--- src/rtl/axi_stall_pkg.sv ---
// Shared constants and helpers for the AXI handshake stall injector.
package axi_stall_pkg;

    localparam int CH_AR  = 0;
    localparam int CH_R   = 1;
    localparam int CH_AW  = 2;
    localparam int CH_W   = 3;
    localparam int CH_B   = 4;
    localparam int NUM_CH = 5;

    localparam logic [15:0] LFSR_TAPS     = 16'hB400;
    localparam logic [15:0] LFSR_FALLBACK = 16'hACE1;

    // Per-channel seed: base ^ (0x1F35 * (k+1)); an all-zero LFSR would lock up.
    function automatic logic [15:0] chan_seed(input logic [15:0] base, input int k);
        logic [15:0] s;
        s = base ^ 16'(16'h1F35 * 16'(k + 1));
        return (s == 16'h0000) ? LFSR_FALLBACK : s;
    endfunction

endpackage

--- src/rtl/axi_chan_gate.sv ---
// One channel's random stall gate: LFSR, valid-commit flag, bounded stall run
// counter and saturating stall counter. Gating is purely combinational.
module axi_chan_gate
    import axi_stall_pkg::*;
#(
    parameter int          CH_IDX    = 0,
    parameter logic [15:0] LFSR_SEED = 16'hACE1,
    parameter int          MAX_STALL = 15
) (
    input  logic        clk,
    input  logic        rst_n,
    input  logic        inject_en,
    input  logic [7:0]  thresh,
    input  logic        src_valid,
    input  logic        dst_ready,
    output logic        dst_valid,
    output logic        src_ready,
    output logic [31:0] stall_cnt
);

    localparam logic [15:0] SEED = chan_seed(LFSR_SEED, CH_IDX);
    localparam logic [7:0]  CAP  = 8'(MAX_STALL);

    logic [15:0] lfsr_q, lfsr_d;
    logic        committed_q, committed_d;
    logic [7:0]  run_q, run_d;
    logic [31:0] cnt_q, cnt_d;
    logic        gate_open;
    logic        stall;

    // Gate decision, handshake gating and next-state for all channel state.
    always_comb begin
        // Once a valid has been shown downstream it must stay up, so a
        // committed channel bypasses the random gate until the handshake.
        gate_open = ~inject_en | (lfsr_q[7:0] >= thresh) | (run_q == CAP) | committed_q;
        dst_valid = src_valid & gate_open & rst_n;
        src_ready = dst_ready & gate_open & rst_n;
        stall     = src_valid & ~gate_open;

        lfsr_d = {1'b0, lfsr_q[15:1]} ^ (lfsr_q[0] ? LFSR_TAPS : 16'h0000);

        committed_d = committed_q;
        if (dst_valid) begin
            committed_d = ~dst_ready;
        end

        run_d = run_q;
        if (gate_open) begin
            run_d = 8'h00;
        end else if (stall) begin
            run_d = run_q + 8'h01;
        end

        cnt_d = cnt_q;
        if (stall && (cnt_q != 32'hFFFF_FFFF)) begin
            cnt_d = cnt_q + 32'h1;
        end
    end

    // State registers; reset reloads the seed and clears all tracking.
    always_ff @(posedge clk or negedge rst_n) begin
        if (!rst_n) begin
            lfsr_q      <= SEED;
            committed_q <= 1'b0;
            run_q       <= 8'h00;
            cnt_q       <= 32'h0;
        end else begin
            lfsr_q      <= lfsr_d;
            committed_q <= committed_d;
            run_q       <= run_d;
            cnt_q       <= cnt_d;
        end
    end

    assign stall_cnt = cnt_q;

endmodule

--- src/rtl/axi_stall_injector.sv ---
// AXI4 stall injector between a CPU master and axi_ram. Five channel gates
// handle valid/ready; payloads pass straight through with return-channel
// payloads zeroed whenever their valid is low.
module axi_stall_injector
    import axi_stall_pkg::*;
#(
    parameter int          DATA_WIDTH = 32,
    parameter int          ADDR_WIDTH = 30,
    parameter int          ID_WIDTH   = 4,
    parameter int          STRB_WIDTH = DATA_WIDTH / 8,
    parameter logic [15:0] LFSR_SEED  = 16'hACE1,
    parameter int          MAX_STALL  = 15
) (
    input  logic                  clk,
    input  logic                  rst_n,
    input  logic                  inject_en,
    input  logic [39:0]           stall_thresh,
    output logic [159:0]          stall_cnt,
    // AR
    input  logic [ID_WIDTH-1:0]   s_axi_arid,
    input  logic [ADDR_WIDTH-1:0] s_axi_araddr,
    input  logic [7:0]            s_axi_arlen,
    input  logic [2:0]            s_axi_arsize,
    input  logic [1:0]            s_axi_arburst,
    input  logic                  s_axi_arlock,
    input  logic [3:0]            s_axi_arcache,
    input  logic [2:0]            s_axi_arprot,
    input  logic                  s_axi_arvalid,
    output logic                  s_axi_arready,
    output logic [ID_WIDTH-1:0]   m_axi_arid,
    output logic [ADDR_WIDTH-1:0] m_axi_araddr,
    output logic [7:0]            m_axi_arlen,
    output logic [2:0]            m_axi_arsize,
    output logic [1:0]            m_axi_arburst,
    output logic                  m_axi_arlock,
    output logic [3:0]            m_axi_arcache,
    output logic [2:0]            m_axi_arprot,
    output logic                  m_axi_arvalid,
    input  logic                  m_axi_arready,
    // R
    output logic [ID_WIDTH-1:0]   s_axi_rid,
    output logic [DATA_WIDTH-1:0] s_axi_rdata,
    output logic [1:0]            s_axi_rresp,
    output logic                  s_axi_rlast,
    output logic                  s_axi_rvalid,
    input  logic                  s_axi_rready,
    input  logic [ID_WIDTH-1:0]   m_axi_rid,
    input  logic [DATA_WIDTH-1:0] m_axi_rdata,
    input  logic [1:0]            m_axi_rresp,
    input  logic                  m_axi_rlast,
    input  logic                  m_axi_rvalid,
    output logic                  m_axi_rready,
    // AW
    input  logic [ID_WIDTH-1:0]   s_axi_awid,
    input  logic [ADDR_WIDTH-1:0] s_axi_awaddr,
    input  logic [7:0]            s_axi_awlen,
    input  logic [2:0]            s_axi_awsize,
    input  logic [1:0]            s_axi_awburst,
    input  logic                  s_axi_awlock,
    input  logic [3:0]            s_axi_awcache,
    input  logic [2:0]            s_axi_awprot,
    input  logic                  s_axi_awvalid,
    output logic                  s_axi_awready,
    output logic [ID_WIDTH-1:0]   m_axi_awid,
    output logic [ADDR_WIDTH-1:0] m_axi_awaddr,
    output logic [7:0]            m_axi_awlen,
    output logic [2:0]            m_axi_awsize,
    output logic [1:0]            m_axi_awburst,
    output logic                  m_axi_awlock,
    output logic [3:0]            m_axi_awcache,
    output logic [2:0]            m_axi_awprot,
    output logic                  m_axi_awvalid,
    input  logic                  m_axi_awready,
    // W
    input  logic [DATA_WIDTH-1:0] s_axi_wdata,
    input  logic [STRB_WIDTH-1:0] s_axi_wstrb,
    input  logic                  s_axi_wlast,
    input  logic                  s_axi_wvalid,
    output logic                  s_axi_wready,
    output logic [DATA_WIDTH-1:0] m_axi_wdata,
    output logic [STRB_WIDTH-1:0] m_axi_wstrb,
    output logic                  m_axi_wlast,
    output logic                  m_axi_wvalid,
    input  logic                  m_axi_wready,
    // B
    output logic [ID_WIDTH-1:0]   s_axi_bid,
    output logic [1:0]            s_axi_bresp,
    output logic                  s_axi_bvalid,
    input  logic                  s_axi_bready,
    input  logic [ID_WIDTH-1:0]   m_axi_bid,
    input  logic [1:0]            m_axi_bresp,
    input  logic                  m_axi_bvalid,
    output logic                  m_axi_bready
);

    logic [NUM_CH-1:0] ch_sv, ch_dr, ch_dv, ch_sr;

    // Source valid / destination ready per channel (R and B flow m -> s).
    assign ch_sv = {m_axi_bvalid, s_axi_wvalid, s_axi_awvalid, m_axi_rvalid, s_axi_arvalid};
    assign ch_dr = {s_axi_bready, m_axi_wready, m_axi_awready, s_axi_rready, m_axi_arready};

    for (genvar k = 0; k < NUM_CH; k++) begin : g_ch
        axi_chan_gate #(
            .CH_IDX   (k),
            .LFSR_SEED(LFSR_SEED),
            .MAX_STALL(MAX_STALL)
        ) u_gate (
            .clk      (clk),
            .rst_n    (rst_n),
            .inject_en(inject_en),
            .thresh   (stall_thresh[8*k +: 8]),
            .src_valid(ch_sv[k]),
            .dst_ready(ch_dr[k]),
            .dst_valid(ch_dv[k]),
            .src_ready(ch_sr[k]),
            .stall_cnt(stall_cnt[32*k +: 32])
        );
    end

    // Gated handshakes back onto the two bundles.
    assign m_axi_arvalid = ch_dv[CH_AR];
    assign s_axi_arready = ch_sr[CH_AR];
    assign s_axi_rvalid  = ch_dv[CH_R];
    assign m_axi_rready  = ch_sr[CH_R];
    assign m_axi_awvalid = ch_dv[CH_AW];
    assign s_axi_awready = ch_sr[CH_AW];
    assign m_axi_wvalid  = ch_dv[CH_W];
    assign s_axi_wready  = ch_sr[CH_W];
    assign s_axi_bvalid  = ch_dv[CH_B];
    assign m_axi_bready  = ch_sr[CH_B];

    // Forward payloads pass through untouched.
    assign m_axi_arid    = s_axi_arid;
    assign m_axi_araddr  = s_axi_araddr;
    assign m_axi_arlen   = s_axi_arlen;
    assign m_axi_arsize  = s_axi_arsize;
    assign m_axi_arburst = s_axi_arburst;
    assign m_axi_arlock  = s_axi_arlock;
    assign m_axi_arcache = s_axi_arcache;
    assign m_axi_arprot  = s_axi_arprot;
    assign m_axi_awid    = s_axi_awid;
    assign m_axi_awaddr  = s_axi_awaddr;
    assign m_axi_awlen   = s_axi_awlen;
    assign m_axi_awsize  = s_axi_awsize;
    assign m_axi_awburst = s_axi_awburst;
    assign m_axi_awlock  = s_axi_awlock;
    assign m_axi_awcache = s_axi_awcache;
    assign m_axi_awprot  = s_axi_awprot;
    assign m_axi_wdata   = s_axi_wdata;
    assign m_axi_wstrb   = s_axi_wstrb;
    assign m_axi_wlast   = s_axi_wlast;

    // Return payloads are zero whenever the master-facing valid is low.
    assign s_axi_rid   = s_axi_rvalid ? m_axi_rid   : '0;
    assign s_axi_rdata = s_axi_rvalid ? m_axi_rdata : '0;
    assign s_axi_rresp = s_axi_rvalid ? m_axi_rresp : '0;
    assign s_axi_rlast = s_axi_rvalid & m_axi_rlast;
    assign s_axi_bid   = s_axi_bvalid ? m_axi_bid   : '0;
    assign s_axi_bresp = s_axi_bvalid ? m_axi_bresp : '0;

endmodule

--- config.mk ---
export PLATFORM = asap7
export DESIGN_NAME = axi_stall_injector
export DESIGN_NICKNAME = d
export VERILOG_FILES = /design/src/rtl/axi_stall_pkg.sv /design/src/rtl/axi_chan_gate.sv /design/src/rtl/axi_stall_injector.sv
export SDC_FILE = /design/constraint.sdc
export NUM_CORES = 1
export LEC_CHECK = 0
export ABC_AREA = 1
export BUFFER_PORTS_ARGS = -buffer_cell BUFx2_ASAP7_75t_R
export CORE_ASPECT_RATIO = 1.1
export CORE_MARGIN = 1
export CORE_UTILIZATION = 45
export CORNER = BC
export CTS_BUF_LIST = BUFx2_ASAP7_75t_R BUFx4_ASAP7_75t_R BUFx8_ASAP7_75t_R
export CTS_CLUSTER_SIZE = 28
export DETAILED_ROUTE_END_ITERATION = 7
export PLACE_DENSITY_LB_ADDON = 0.2
export SLEW_MARGIN = 15
export SYNTH_ARGS = -nofsm -noshare
export SYNTH_HDL_FRONTEND = slang
export SYNTH_SLANG_ARGS = --single-unit
--- constraint.sdc ---
# times in ps, capacitances in fF
create_clock -name clk -period 302 [get_ports clk]
set_input_delay 30.2 -clock clk [delete_from_list [all_inputs] [get_ports clk]]
set_output_delay 30.2 -clock clk [all_outputs]
set_load 1 [all_outputs]
After elaboration in Yosys (flattened, before gate mapping). Index checks and enable logic that the tools add are counted.

Reductions and logical operators: 10. Equal/unequal tests: 10. Muxes and demuxes: 20. Magnitude comparators: 5. Add/sub/neg operators: 10. Bitwise gates (word level): 57.

Operators by type and width (number): $add 32x1->32 const B (5); $ne 32x32->1 const B (5); $mux 16 (5); $mux 8 (10); $xor 15x16->16 (5); $add 8x1->8 const B (5); $eq 8x4->1 const B (5); $ge 8x8->1 (5); $mux 32 (1); $and 1x1->1 (26); $or 1x1->1 (15); $not 1->1 (11); $reduce_bool 2->1 (5); $mux 4 (2); $logic_and 1x1->1 (5); $mux 2 (2).

Input bits: 245. Register bits after elaboration: 285. Output and inout bits: 362. Word-level logic and storage cells: 132.

Logic depth before layout (Yosys ltp).
Depth after elaboration: 8. Depth in mapped cells: 12. Mapped depth without buffers: 11.

Cells and area by module. A second synthesis with hierarchy kept.

Cell total of the unflattened synthesis: 2136. Area total of the unflattened synthesis: 290.915 µm².

Modules (own cells, without submodules): axi_chan_gate (sequential area each 21.608 µm², cells an instance 388, times used 5, area an instance 55.025 µm²); axi_stall_injector (sequential area each 0.000 µm², cells an instance 196, times used 1, area an instance 15.790 µm²).

Worst setup path after synthesis. No wires, ideal clock.

Path kind: reg2reg. From: register g_ch[2].u_gate.cnt_q[1]. To: register g_ch[2].u_gate.cnt_q[1]. Data required time: 286.5 ps. Stages on the path, launching flop included: 12. Setup time: 15.5 ps. Period minus slack after synthesis: 245.4 ps. Data arrival time: 229.8 ps. Setup slack: 56.6 ps. Cell sequence: DFFASRHQNx1 -> NOR2x2 -> NAND2x2 -> NOR2x2 -> AND2x4 -> NAND3x2 -> NOR3x2 -> NOR2x2 -> BUFx3 -> BUFx6f -> NAND2x1 -> OAI21x1.

Word-level cells in the longest chain between the ends: 2.

Ends and longest elaborated chain: from (decl) (RTL line axi_chan_gate.sv:27) `logic [31:0] cnt_q, cnt_d;`; from (signal assigned) (RTL line axi_chan_gate.sv:71) `cnt_q <= cnt_d;`; branches (longest 2 deep; another with $add 32x1->32).

Several ways; the timed one is not identified. A chain may end at the register's enable or synchronous reset.

Worst setup path after layout.
From: register g_ch[1].u_gate.run_q[0]. To: output s_axi_rid[1].

Word-level cells in the longest chain between the ends: 6.

Ends and longest elaborated chain: from (decl) (RTL line axi_chan_gate.sv:26) `logic [7:0] run_q, run_d;`; from (signal assigned) (RTL line axi_chan_gate.sv:70) `run_q <= run_d;`; $eq 8x4->1 (RTL line axi_chan_gate.sv:35) `gate_open = ~inject_en | (lfsr_q[7:0] >= thresh) | (run_q == CAP) | committed_q;`; $or 1x1->1 (2 in series) (RTL line axi_chan_gate.sv:35); $and 1x1->1 (2 in series) (RTL line axi_chan_gate.sv:36) `dst_valid = src_valid & gate_open & rst_n;`; $mux 4 (RTL line axi_stall_injector.sv:154) `assign s_axi_rid = s_axi_rvalid ? m_axi_rid : '0;`; to (decl) (RTL line axi_stall_injector.sv:41) `output logic [ID_WIDTH-1:0] s_axi_rid,`.

No other way between the ends.

==> metrics <==
Initial Util 45.5%; Routability Congestion 0.570; largest fanout on the critical path 20; unique cell type count in the Yosys netlist 39; Die Span Y 27.4 microns; vias in the first global route 16,800; TritonCTS clock tree done; first-pass GRT wire length 8450 microns; core outline area 578 sq um; Worst Max-Slew Pin Slew 150 ps; final routed DRC violation total 0; mapped cell area 263 sq um; RSZ-0062 raised after global routing true; Hold Crit Class in2reg; detailed-route wire length 5380 microns; clock-pin slew reported for the worst setup and hold paths after clock tree synthesis 12 ps; area added between synthesis and finish 15.3%; Syn Inst Count 1,931; TritonCTS Buffers 36; Seq cells post-synth 285; required time at the endpoint of the critical path 272 ps; kind of start point of the critical path flop; most common cell after layout, fill and taps aside BUFx2_ASAP7_75t_R; final count of hold timing violations 0; Syn Area/Cell 0.136 sq um; largest net degree at the start of global routing 98; Ant. Diodes 0; final clock period utilization by the worst path 96.8%; category of the worst setup path capture point primary output; final net count 2,669; total iterations of the first detailed-routing run 4; clock root buffer master BUFx8_ASAP7_75t_R; boundary pin count 607; area share of fa/ha/maj cells after synthesis 0.0499%; Layout Utilization 52.5%; pwr dens 10,200 nW/um^2; die width 25.0 microns; Max clock buf depth 3; count of maximum capacitance violations 0; share of the yosys chip area belonging to registers 41.1%; total global-route track usage 9.34%; share of the synthesized area in compound gates (AO/OA/AOI/OAI) 15.3%; Max stage delay cell, worst path DFFASRHQNx1_ASAP7_75t_R; fin crit period 292 ps; clock latency on the worst-skew pair 63 ps; proportion of layout cells with a drive suffix above 1 28.0%; Leak Pwr 155 nW; number of fillers in the final layout 3,067; total count of max-transition violations in the final report 0; residual overflow from global routing 0; antenna-violating nets left 0; crit-path most repeated cell AND3x1_ASAP7_75t_R; Via Count 17,500; routed length per placed instance 2.04 microns; arrival time worst endpoint 262 ps; Worst path max stage delay 50 ps; Worst slew margin 53.0%; largest clock skew in the final design 4.29 ps; clock tree sinks 285; worst slack, placed 29.7 ps; half-perimeter wire length after detailed placement 4060 microns; outcome complete, no violations; post-route cell area 303 sq um; Port Buffer Count 312; mean number of vias per cell 6.66; type of the setup path with the least slack reg2out; Max VDD drop 0.00428 V; xor-xnor portion of the synthesized cell area 9.52%; worst-path cell chain NOR2x1 -> AND3x1 -> NAND2x1 -> NAND3x1 -> INVx2 -> NAND2x2 -> BUFx6f -> AND3x1 -> BUFx3; fmax 3420 MHz; number of H-tree branching levels 2; final setup vio count 0; initial drt markers 239; Die Footprint 685 sq um; basic-gate share of the synthesized area counting and, or, nand and nor cells 22.5%; setup slack after layout 9.54 ps; FP Rows 93; highest-count cells in the layout ignoring fill and taps BUFx2_ASAP7_75t_R (329), INVx1_ASAP7_75t_R (322), DFFASRHQNx1_ASAP7_75t_R (285), TIEHIx1_ASAP7_75t_R (285), OAI21x1_ASAP7_75t_R (254); placement-stage cell area 292 sq um; number of warnings reported in the yosys synthesis log 1; combinational family with the most area after synthesis simple AND/OR/NAND/NOR gates
[logic make-up after synthesis]
logic type / count (synthesis)
AOI/OAI and AO/OA: 342
xor gates and xnor gates: 156
adders and majority gates: 1
buffers and inverters: 533
DFF: 285
other: 1
and+or+nand+nor: 613
[worst max-delay path, delay by kind of cell, from the launching register on]
kind / cells / cell delay [ps]
flip-flops: 1 / 50
AND/OR/NAND/NOR: 6 / 99
buffers and inverters: 3 / 48
[cell usage after synthesis, drive strengths merged]
cell | number | share of area, %
INV | 333 | 5.6
DFFASRHQN | 285 | 41
OAI21 | 254 | 11
BUF | 200 | 5.9
NAND2 | 182 | 6.2
NOR2 | 173 | 6.0
XOR2 | 146 | 8.9
AND3 | 129 | 4.3
AND2 | 41 | 1.4
AOI21 | 40 | 1.8
NAND3 | 29 | 2.0
AND4 | 17 | 0.66
AOI22 | 14 | 0.78
OR4 | 13 | 0.50
AO21 | 11 | 0.37
NOR3 | 11 | 0.77
XNOR2 | 10 | 0.61
OR2 | 8 | 0.27
AO22 | 7 | 0.35
OA21 | 6 | 0.23
OR5 | 6 | 0.27
OAI22 | 5 | 0.28
OA211 | 3 | 0.13
AND5 | 2 | 0.089
OR3 | 2 | 0.067
AOI211 | 1 | 0.067
AOI221 | 1 | 0.078
MAJ | 1 | 0.050
TIEHI | 1 | 0.017
[stage by stage]
step	instances	setup TNS (ps)	hold slack (ps)	total power [mW]
after floorplan	2215	0	4.41	1.69
after global placement	2544	0	31.0	1.86
after global routing	2633	-16.6	1.95	3.22
final	2633	0	5.58	3.10
after CTS	2626	0	1.44	3.13
after detailed placement	2544	0	31.4	1.87
[per-layer routing]
| layer | track usage (%) | vias up | routed length (microns) |
|---|---|---|---|
| M1 | - | 6606 | - |
| M2 | 20.4 | 9614 | 1930 |
| M3 | 18.4 | 843 | 2510 |
| M4 | 3.69 | 372 | 593 |
| M5 | 2.79 | 92 | 285 |
| M6 | 1.16 | 4 | 61 |
| M7 | 0 | - | 0 |
[state kept, by name, summed over array words and instances, names as in the netlist]
signal / count
g_ch.u_gate.stall_cnt: 160
g_ch.u_gate.run_q: 40
g_ch.u_gate.lfsr_q: 80
g_ch.u_gate.committed_q: 5
[power by group]
group	internal (mW)	switching [mW]
registers	0.967	0.119
logic	0.353	0.425
clock network	0.716	0.525
[worst paths after layout]
kind,slack [ps],startpoint,endpoint,depth (start not counted)
max,10,g_ch[1].u_gate.run_q[0],s_axi_rid[1],9
min,6,m_axi_rvalid,g_ch[1].u_gate.run_q[1],4
max reg2reg,26,g_ch[2].u_gate.stall_cnt[1],g_ch[2].u_gate.stall_cnt[6],10
min reg2reg,30,g_ch[3].u_gate.lfsr_q[9],g_ch[3].u_gate.lfsr_q[8],1
max in group asynchronous,201,rst_n,g_ch[3].u_gate.lfsr_q[4],4
min in group asynchronous,14,rst_n,g_ch[4].u_gate.stall_cnt[27],4
[area by class of cell]
type,count,area (sq um),area share (%)
timing repair buffer,371,28.7,9.47
inverter,333,14.7,4.86
clock inverter,7,0.437,0.144
multi-input combinational,1112,125,41.2
clock buffer,54,8.53,2.81
tie,285,12.5,4.11
sequential,285,108,35.6
tap,186,5.42,1.79
[timing repair]
action	in CTS	in global routing
pin swaps	1	17
hold endpoints to repair	51	0
gates cloned	1	0
gates resized for setup	5	14
setup buffers	1	7
hold buffers	19	0
endpoints found under the setup margin	41	52
Note: power is estimated with default switching activity, not from simulation.
